==> src/rtl/logic_sweep_pkg.sv <==
// Shared encodings for the truth-table sweep: gate select codes and FSM states.
package logic_sweep_pkg;

  typedef enum logic [2:0] {
    OP_AND  = 3'd0,
    OP_OR   = 3'd1,
    OP_XOR  = 3'd2,
    OP_XNOR = 3'd3,
    OP_NAND = 3'd4,
    OP_NOR  = 3'd5,
    OP_BUF  = 3'd6,
    OP_NOT  = 3'd7
  } op_e;

  typedef enum logic [1:0] {
    ST_IDLE = 2'd0,
    ST_RUN  = 2'd1,
    ST_DONE = 2'd2
  } state_e;

endpackage

==> src/rtl/gate_eval.sv <==
// Combinational N-input reduction gate selected by a 3-bit op code.
module gate_eval
  import logic_sweep_pkg::*;
#(
  parameter int N_IN = 2
) (
  input  logic [2:0]      op,
  input  logic [N_IN-1:0] vec,
  output logic            y
);

  always_comb begin
    y = 1'b0;
    case (op_e'(op))
      OP_AND:  y = &vec;
      OP_OR:   y = |vec;
      OP_XOR:  y = ^vec;
      OP_XNOR: y = ~^vec;
      OP_NAND: y = ~&vec;
      OP_NOR:  y = ~|vec;
      OP_BUF:  y = vec[0];
      OP_NOT:  y = ~vec[0];
      default: y = 1'b0;
    endcase
  end

endmodule

==> src/rtl/logic_truth_sweep.sv <==
// Self-sequencing exhaustive sweep of gate_eval: walks every input vector,
// captures the truth table and compares it against an expected pattern.
module logic_truth_sweep
  import logic_sweep_pkg::*;
#(
  parameter  int N_IN = 2,
  parameter  int HOLD = 1,
  localparam int TT_W = 2**N_IN
) (
  input  logic            clk,
  input  logic            rst_n,
  input  logic            start,
  input  logic            abort,
  input  logic [2:0]      op,
  input  logic [TT_W-1:0] expect_tt,
  output logic            busy,
  output logic            done,
  output logic [N_IN-1:0] vec,
  output logic            y,
  output logic [TT_W-1:0] tt,
  output logic            pass
);

  localparam int HC_W = $clog2(HOLD) + 1;
  localparam logic [HC_W-1:0] HOLD_LAST = HC_W'(HOLD - 1);
  localparam logic [N_IN-1:0] VEC_LAST  = '1;

  state_e          r_state;
  logic [HC_W-1:0] r_hold;
  logic [N_IN-1:0] r_vec;
  logic [TT_W-1:0] r_tt;
  logic [TT_W-1:0] r_exp_q;
  logic [2:0]      r_op_q;
  logic            r_busy;
  logic            r_done;
  logic            r_pass;

  logic            w_y;
  logic            w_hold_last;
  logic            w_vec_last;
  logic [TT_W-1:0] w_tt_next;

  gate_eval #(.N_IN(N_IN)) u_gate (
    .op  (r_op_q),
    .vec (r_vec),
    .y   (w_y)
  );

  assign w_hold_last = (r_hold == HOLD_LAST);
  assign w_vec_last  = (r_vec == VEC_LAST);

  // Table including the bit being captured this cycle, so pass sees the final bit.
  always_comb begin
    w_tt_next        = r_tt;
    w_tt_next[r_vec] = w_y;
  end

  always_ff @(posedge clk) begin
    if (!rst_n) begin
      r_state <= ST_IDLE;
      r_hold  <= '0;
      r_vec   <= '0;
      r_tt    <= '0;
      r_exp_q <= '0;
      r_op_q  <= '0;
      r_busy  <= 1'b0;
      r_done  <= 1'b0;
      r_pass  <= 1'b0;
    end else begin
      case (r_state)
        ST_IDLE: begin
          r_done <= 1'b0;
          if (start) begin
            r_op_q  <= op;
            r_exp_q <= expect_tt;
            r_vec   <= '0;
            r_hold  <= '0;
            r_tt    <= '0;
            r_pass  <= 1'b0;
            r_busy  <= 1'b1;
            r_state <= ST_RUN;
          end
        end
        ST_RUN: begin
          if (abort) begin
            r_state <= ST_IDLE;
            r_busy  <= 1'b0;
            r_pass  <= 1'b0;
            r_vec   <= '0;
            r_hold  <= '0;
          end else if (w_hold_last) begin
            r_tt   <= w_tt_next;
            r_hold <= '0;
            if (w_vec_last) begin
              r_state <= ST_DONE;
              r_busy  <= 1'b0;
              r_done  <= 1'b1;
              r_pass  <= (w_tt_next == r_exp_q);
            end else begin
              r_vec <= r_vec + 1'b1;
            end
          end else begin
            r_hold <= r_hold + 1'b1;
          end
        end
        ST_DONE: begin
          r_done  <= 1'b0;
          r_vec   <= '0;
          r_state <= ST_IDLE;
        end
        default: begin
          r_state <= ST_IDLE;
          r_busy  <= 1'b0;
          r_done  <= 1'b0;
        end
      endcase
    end
  end

  assign busy = r_busy;
  assign done = r_done;
  assign vec  = r_vec;
  assign y    = w_y;
  assign tt   = r_tt;
  assign pass = r_pass;

endmodule

==> config.mk <==
export PLATFORM = ihp-sg13g2
export DESIGN_NAME = logic_truth_sweep
export DESIGN_NICKNAME = d
export VERILOG_FILES = /design/src/rtl/logic_sweep_pkg.sv /design/src/rtl/gate_eval.sv /design/src/rtl/logic_truth_sweep.sv
export SDC_FILE = /design/constraint.sdc
export NUM_CORES = 1
export LEC_CHECK = 0
export BUFFER_PORTS_ARGS = -buffer_cell sg13g2_buf_2
export CORE_UTILIZATION = 46
export CTS_BUF_LIST = sg13g2_buf_16
export CTS_CLUSTER_DIAMETER = 50
export DETAILED_ROUTE_END_ITERATION = 7
export GPL_ROUTABILITY_DRIVEN = 0
export PLACE_DENSITY = 0.71
export SLEW_MARGIN = 25
export SYNTH_ARGS = -nofsm -noshare
export SYNTH_HDL_FRONTEND = slang
export SYNTH_SLANG_ARGS = --single-unit
==> constraint.sdc <==
create_clock -name clk -period 1.65 [get_ports clk]
set_input_delay 0.165 -clock clk [delete_from_list [all_inputs] [get_ports clk]]
set_output_delay 0.165 -clock clk [all_outputs]
set_load 0.01 [all_outputs]
* Word-level counts from Yosys, hierarchy flattened
Index checks and enable logic that the tools add are counted.
** Operators by class
- Add/subtract/negate cells :: 2
- $lt $le $gt $ge :: 2
- Equal/unequal tests :: 17
- Multiplexer cells :: 31
- Bitwise operators :: 4
- Reductions and logical operators :: 20
** Operators by type and width (count)
- $mux W2 :: 8
- $reduce_and A4 Y1 :: 4
- $eq A3 B3 Y1 const B :: 4
- $mux W4 :: 3
- $mux W1 :: 11
- $ne A3 B3 Y1 const B :: 3
- $pmux W1 S8 :: 1
- $pmux W4 S2 :: 1
- $reduce_and A2 Y1 :: 4
- $eq A3 B2 Y1 const B :: 2
- $ne A2 B2 Y1 const B :: 3
- $pmux W2 S3 :: 1
- $reduce_and A3 Y1 :: 2
- $bwmux W4 :: 1
- $eq A2 B2 Y1 const B :: 2
- $eq A4 B4 Y1 :: 1
- $not A1 Y1 :: 4
- $pmux W1 S2 :: 2
- $pmux W2 S2 :: 1
- $eq A3 B1 Y1 const B :: 1
- $logic_not A3 Y1 :: 1
- $lt A2 B3 Y1 const B :: 1
- $pmux W1 S3 :: 1
- $reduce_bool A3 Y1 :: 1
- other kinds (12) :: 13
** Storage, ports and cells
- Bits in registers :: 19
- Input bits :: 11

* Longest topological paths before layout
Gate-level depths: netlist of run 1.
- Depth after elaboration :: 10
- Mapped depth :: 6
- Gate-level depth less buffers :: 5

* By module
From an unflattened synthesis of run 1, not the netlist that was laid out.
** Unflattened totals
- Cells, all modules :: 118
- Area, all modules :: 1841.6 um^2
** Modules (own cells, without submodules)
- logic_truth_sweep :: instances 1, cells each 106, area each 1721.9 um^2, seq. area each 881.8 um^2
- gate_eval :: instances 1, cells each 12, area each 119.7 um^2, seq. area each 0.0 um^2

* Worst setup path before layout of run 1
No wires, ideal clock.
- Kind :: flip-flop to flip-flop
- From :: register r_state[0]
- To :: register r_busy, in the netlist busy
- Setup time :: 118 ps
- Data arrival time :: 859 ps
- Required time :: 1532 ps
- Path slack :: 674 ps
- Stages on the path, launching flop included :: 7
- Clock period less this slack :: 976 ps
- Path through :: dfrbpq_1 buf_16 nor2b_2 nor2b_2 and2_2 nand2b_1 and3_1
** On the way
- Word-level cells in the longest chain between the ends :: 3
- Elaborated cells on any way between the ends :: 9
** Ends and longest elaborated chain
- start: declaration :: RTL line logic_truth_sweep.sv:28 : state_e r_state;
- start signal: assignment :: RTL line logic_truth_sweep.sv:60 : r_state <= ST_IDLE;
- start signal: assignment :: RTL line logic_truth_sweep.sv:81 : r_state <= ST_RUN;
- start signal: assignment :: RTL line logic_truth_sweep.sv:86 : r_state <= ST_IDLE;
- $eq A2 B1 Y1 (tied with other cells) :: RTL line logic_truth_sweep.sv:70 : case (r_state)
- $ne A3 B3 Y1 (no line) (tied with other cells)
- $reduce_and A4 Y1 (no line)
- end signal: assignment :: RTL line logic_truth_sweep.sv:66 : r_busy <= 1'b0;
- end signal: assignment :: RTL line logic_truth_sweep.sv:80 : r_busy <= 1'b1;
- end signal: assignment :: RTL line logic_truth_sweep.sv:87 : r_busy <= 1'b0;
- end: declaration :: RTL line logic_truth_sweep.sv:34 : logic r_busy;
Parallel ways exist; a longest one is shown, timed or not.
A chain may end at the register's enable or synchronous reset.

* Worst setup path in the final report of run 1
- From :: register r_op_q[2]
- To :: output port y
** On the way
- Word-level cells in the longest chain between the ends :: 2
- Elaborated cells on any way between the ends :: 9
** Ends and longest elaborated chain
- start: declaration :: RTL line logic_truth_sweep.sv:33 : logic [2:0] r_op_q;
- start signal: assignment :: RTL line logic_truth_sweep.sv:74 : r_op_q <= op;
- $eq A3 B3 Y1 (tied with other cells) :: RTL line gate_eval.sv:14 : case (op_e'(op))
- $pmux W1 S8 * :: RTL line gate_eval.sv:14
- end: declaration :: RTL line logic_truth_sweep.sv:19 : output logic y,
Mark *: on every way between the ends. The rest lies on a longest branch, timed or not.

==> results_dict.tcl, run 1 <==
set metrics [dict create \
    worstHoldPathType "in2reg" \
    synth-simple-area-share_pct 25.3 \
    cts_hold_buf 0 \
    fin_nets 195 \
    place_hpwl_um 2970 \
    drv_slew 0 \
    io_pins 21 \
    h-tree-depth 2 \
    initial_utilization_pct 48.1 \
    viasPerCell 5.76 \
    layout_common_cells "o21ai_1 (20), buf_2 (20), dfrbpq_1 (18), tiehi (18), a21oi_1 (17)" \
    cts_resized 0 \
    drv_fanout 0 \
    required_ps 1480 \
    drv_cap 0 \
    die_area_mm2 0.0103 \
    drtIter0Drc 69 \
    grt_pass1_vias 1037 \
    cp-start-kind "flip-flop" \
    drt-total-wl_um 3800 \
    grt_pass1_wl_um 6290 \
    postCtsSetupBuffers 0 \
    drive_gt1_share_pct 15.8 \
    synth.yosys.seq_area_share_pct 43.1 \
    synth_comb_area_leader "simple AND/OR/NAND/NOR gates" \
    clock_path_buffers 2 \
    core_area_mm2 0.00426 \
    clkLatencyLatePin_ps 130 \
    seqCellArea_um2 882 \
    ir_drop_mv 6.81 \
    fin_setup_tns_ps 0 \
    fin_worst_skew_ps 1.27 \
    yosys_warnings 1 \
    diodes 0 \
    synth_seq_cells 18 \
    num_vias 1060 \
    syn-cell-area_mm2 0.00205 \
    synth_xor_area_share_pct 4.26 \
    min_period_ps 1250 \
    cts_tree "built" \
    multiInputGateArea_um2 983 \
    slew_headroom_pct 92.3 \
    total_power_mw 1.31 \
    grt_max_degree 9 \
    hold_violations 0 \
    p_leak_nw 122 \
    port_buffers 20 \
    synthCells 140 \
    wl_per_cell_um 20.6 \
    p_per_area_mw_per_mm2 520 \
    cts_sinks 18 \
    cts-buffers-inserted 5 \
    avgSynthCellArea_um2 14.6 \
    yosysUniqueCellTypes 30 \
    path_max_fanout 6 \
    n_fill_cell 241 \
    end_kind "output port" \
    die_h_um 102 \
    grt_setup_unrepaired "false" \
    synthMuxAreaShare_pct 0.887 \
    gr-total-overflow 0 \
    setup_violations 0 \
    firstDrtPassIters 4 \
    die_w_um 102 \
    worst_slew_pin_slew_ps 194 \
    outcome "finished, final reports clean" \
    ant_nets 0 \
    antenna_found_initial 0 \
    syn_to_final_growth_pct 23.0 \
    drc 0 \
    period_share_pct 76.1 \
    hold_ws_ps 202 \
    fmax_mhz 797 \
    synth-compound-area-share_pct 17.6 \
    rows 17 \
    crit_type "reg2out" \
    cts.clk_slew.worst_paths_ps 20 \
    grt.total_usage_pct 5.43 \
    tapCellCount 0 \
    cts-root-buf "buf_16" \
    critPathArrivalTime_ps 1090 \
]
==> critical path: stages (launching register included) <==
cell      delay (ps)
dfrbpq_1         200
buf_1            150
nor2_1            90
a21oi_1           90
nor2_1            50
or3_1            130
a221oi_1         140
buf_2            120
==> final timing paths <==
check,start,cells past startpoint,end,slack (ps)
setup / recovery,r_op_q[2],7,y,400
hold / removal,expect_tt[2],3,r_exp_q[2],200
setup reg to reg,r_op_q[2],6,pass,540
hold reg to reg,done,2,done,280
==> power by group <==
group	switching, mW	internal [mW]
Sequential	0.00879	0.610
Combinational	0.0550	0.0392
Clock	0.154	0.444
==> stage by stage <==
stage	util (%)	std cells	setup slack [ps]	instance area [um^2]
after floorplan	-	157	674	2170
after global placement	53.6	177	596	2280
after detailed placement	53.6	177	534	2280
after CTS	59.2	184	384	2520
after global routing	59.2	184	310	2520
final	59.2	184	395	2520
==> routing by layer <==
layer / track usage [%] / share of wire (%) / vias up / wire length (um)
Metal1: - / - / 554 / -
Metal2: 15.7 / 58 / 467 / 2190
Metal3: 7.23 / 39 / 39 / 1480
Metal4: 0 / 3.2 / 0 / 121
Metal5: 0 / 0 / - / 0
==> state kept, by name, summed over array words and instances (netlist names) <==
signal / flops
pass: 1
busy: 1
r_exp_q: 4
r_op_q: 3
done: 1
vec: 2
tt: 4
r_state: 2
==> area by class of cell <==
| type | count | share of cell area [%] |
|---|---|---|
| clock inverter | 2 | 0.432 |
| inverter | 7 | 1.51 |
| tie | 18 | 5.19 |
| sequential | 18 | 35.0 |
| multi-input combinational | 105 | 39.0 |
| clock buffer | 5 | 9.01 |
| timing repair buffer | 29 | 9.80 |
==> Yosys cell counts, drive strengths merged <==
cell | n | share of area (%)
a21oi | 17 | 7.5
a221oi | 1 | 0.71
a22oi | 1 | 0.53
and2 | 4 | 1.9
and3 | 1 | 0.62
buf | 9 | 6.6
dfrbpq | 18 | 43
inv | 7 | 1.9
mux2 | 1 | 0.89
nand2 | 12 | 4.3
nand2b | 5 | 2.2
nand3 | 5 | 2.2
nand3b | 2 | 1.2
nand4 | 1 | 0.53
nor2 | 15 | 5.5
nor2b | 7 | 3.5
nor3 | 5 | 2.2
nor4 | 1 | 0.53
o21ai | 20 | 8.9
or3 | 1 | 0.62
tiehi | 1 | 0.35
xnor2 | 4 | 2.8
xor2 | 2 | 1.4
==> logic make-up (layout without fill, tap and decap cells) <==
group	Yosys count	after routing
simple gates	59	59
buf+inv	16	43
mux	1	1
other cells	1	18
xor+xnor	6	6
compound gates	39	39
flops	18	18
(Power assumes the default switching activity.)
==> run 2: changes to the inputs <==
--- a/config.mk
+++ b/config.mk
@@ -5,13 +5,14 @@
 export SDC_FILE = /design/constraint.sdc
 export NUM_CORES = 1
 export LEC_CHECK = 0
+export ABC_AREA = 1
 export BUFFER_PORTS_ARGS = -buffer_cell sg13g2_buf_2
 export CORE_UTILIZATION = 46
 export CTS_BUF_LIST = sg13g2_buf_16
 export CTS_CLUSTER_DIAMETER = 50
 export DETAILED_ROUTE_END_ITERATION = 7
 export GPL_ROUTABILITY_DRIVEN = 0
-export PLACE_DENSITY = 0.71
+export PLACE_DENSITY = 0.75
 export SLEW_MARGIN = 25
 export SYNTH_ARGS = -nofsm -noshare
 export SYNTH_HDL_FRONTEND = slang
==> constraint.sdc (replaced) <==
create_clock -name clk -period 1.1 [get_ports clk]
set_input_delay 0.11 -clock clk [delete_from_list [all_inputs] [get_ports clk]]
set_output_delay 0.11 -clock clk [all_outputs]
set_load 0.01 [all_outputs]
==> results_dict.tcl, run 2 <==
set metrics [dict create \
    cts_tree "built" \
    die_w_um 98.3 \
    port_buffers 20 \
    min_period_ps 1190 \
    ys_top_cells_by_area "dfrbpq_1 (48%), nand2_1 (7.9%), nand2_2 (7.1%)" \
    multiInputGateArea_um2 862 \
    cp_top_family "simple AND/OR/NAND/NOR gates" \
    diodes 0 \
    fin_util_pct 65.8 \
    drtIter0Drc 60 \
    die_area_mm2 0.00967 \
    wl_per_cell_um 18.2 \
    layout_setup_ws_ps -91.4 \
    p_per_area_mw_per_mm2 795 \
    cts.clk_slew.worst_paths_ps 20 \
    final_common_cell "buf_2" \
    yosys_warnings 1 \
    total_power_mw 1.99 \
    firstDrtPassIters 4 \
    cts_hold_buf 0 \
    crit_type "reg2reg" \
    n_fill_cell 212 \
    slew_headroom_pct 91.8 \
    ant_nets 0 \
    core_area_mm2 0.00380 \
    ir_drop_mv 3.97 \
    hold_violations 0 \
    hold_ws_ps 186 \
    dpl_worst_slack_ps -52.3 \
    reg2regPathDepth 12 \
    wl_metal3_um 1380 \
    clock_path_buffers 2 \
    cp-start-kind "flip-flop" \
    wl_metal2_um 1960 \
    slowest_stage "dfrbpq_2" \
    yosysMostFrequentCell "nand2_1" \
    setup_violations 1 \
    p_leak_nw 93.7 \
    required_ps 1110 \
    timing.rr.end "pass" \
    initial_utilization_pct 48.5 \
    syn_to_final_growth_pct 35.6 \
    seqCellArea_um2 887 \
    outcome "finished, violations left" \
    r2r_slack_ps -90 \
    drv_slew 0 \
    syn-cell-area_mm2 0.00185 \
    fin_setup_tns_ps -91.4 \
    synth_top_area_share_pct 47.8 \
    grt_pass1_vias 994 \
    place_hpwl_um 2670 \
    antenna_found_initial 0 \
    r2r-start "vec[0]" \
    grt_pass1_wl_um 5730 \
    critPathMaxStageDelay_ps 220 \
    synth.yosys.seq_area_share_pct 47.8 \
    layout_common_cells "buf_2 (21), tiehi (18), nand2_1 (17)" \
    worstHoldPathType "in2reg" \
    tapCellCount 0 \
    viasPerCell 4.95 \
    io_pins 21 \
    path_cells "inv_4 -> nand2_2 -> nand2_2 -> nand2_2 -> nand3_1 -> nand2_2 -> nand3_1 -> nand3_1 -> nand2_1 -> nor2_2 -> nand3_1 -> a21oi_1" \
    path_buf_inv 1 \
    die_h_um 98.3 \
    drc 0 \
    cts_sinks 18 \
    gr-total-overflow 0 \
    worst_slew_pin_slew_ps 206 \
    cts-buffers-inserted 5 \
    avgSynthCellArea_um2 14.1 \
    path_depth 12 \
    netlist_top_cells_count "nand2_1 (20), dfrbpq_1 (18), a21oi_1 (14), nand3_1 (13), nand2_2 (12)" \
    grt_setup_unrepaired "true" \
    yosys_most_used_dff "dfrbpq_1" \
    cts-root-buf "buf_16" \
    yosysUniqueCellTypes 21 \
    fmax_mhz 839 \
    synthCells 131 \
    end_kind "flip-flop" \
    drv_cap 0 \
    fin_worst_skew_ps 0.810 \
    synth_seq_cells 18 \
    rows 16 \
    period_share_pct 108 \
    wl_metal4_um 64 \
    drv_fanout 0 \
    grt.total_usage_pct 5.53 \
    clkLatencyLatePin_ps 130 \
    grt_max_degree 9 \
    num_vias 926 \
    endpoint "pass" \
    cp-startpoint "vec[0]" \
    drive_gt1_share_pct 28.3 \
    h-tree-depth 2 \
    synth_top_area_cell "dfrbpq_1" \
    drt-total-wl_um 3400 \
    path_max_fanout 5 \
    critPathArrivalTime_ps 1200 \
    fin_nets 198 \
    violations "setup timing" \
]
-- run 2: cell types whose count changed after synthesis, moves of 3 or more --
cell     before  now
nand2_2       0   12
a21oi_1      17   14
nand3_1       5   13
nor2_1       14    9
nor3_1        5    2
inv_2         0    4
inv_1         7   11
xnor2_1       4    1
nand2_1      12   20
or2_1         0    3
o21ai_1      20    9
buf_2         5    0
and2_1        3    0
-- run 2: report_power, final --
part / internal, mW / switching, mW
Sequential: 0.928 / 0.0138
Combinational: 0.0642 / 0.0948
Clock: 0.666 / 0.222
Total: 1.66 / 0.330
-- run 2: tightest hold or removal path, stage by stage --
cell and delay, ps:
buf_2 60, o21ai_1 80, a21oi_1 30
-- run 2: what timing repair did --
item,4_1_cts,5_1_grt
pin swaps,4,5
gates cloned,0,0
endpoints found under the setup margin,1,3
resized for setup,4,3
setup buffers,1,3
hold endpoints to repair,0,0
-- run 2: worst min path at each step --
stage,depth (start not counted),end,slack [ps],start
2_1_floorplan,2,r_exp_q[0],200,rst_n
3_3_place_gp,2,done,290,done
3_5_place_dp,2,done,300,done
4_1_cts,3,r_op_q[0],180,op[0]
5_1_grt,3,r_op_q[1],190,op[1]
6_report,3,r_op_q[2],190,op[2]
-- run 2: metal layers --
metal | part of all wire [%] | global-route usage, %
Metal2 | 58 | 15.1
Metal3 | 41 | 7.93
Metal4 | 1.9 | 0
Metal5 | 0 | 0
-- run 2: cells by family after synthesis --
group | Yosys count | share of synthesized area [%]
DFF | 18 | 47.8
AOI/OAI and AO/OA | 26 | 13.5
buffers and inverters | 18 | 6.19
and+or+nand+nor | 67 | 31.4
other | 1 | 0.393
xor gates and xnor gates | 1 | 0.787
-- run 2: cell type report --
cell class                 instances  area share, %
sequential                        18           35.5
multi-input combinational         94           34.4
timing repair buffer              34           11.4
clock buffer                       5           9.06
tie                               18           5.22
inverter                          16           3.99
clock inverter                     2          0.435
-- run 2: through the flow --
step	instances	instance area (um^2)
2_1_floorplan	148	1970
3_3_place_gp	176	2210
3_5_place_dp	176	2210
4_1_cts	184	2470
5_1_grt	187	2500
6_report	187	2500
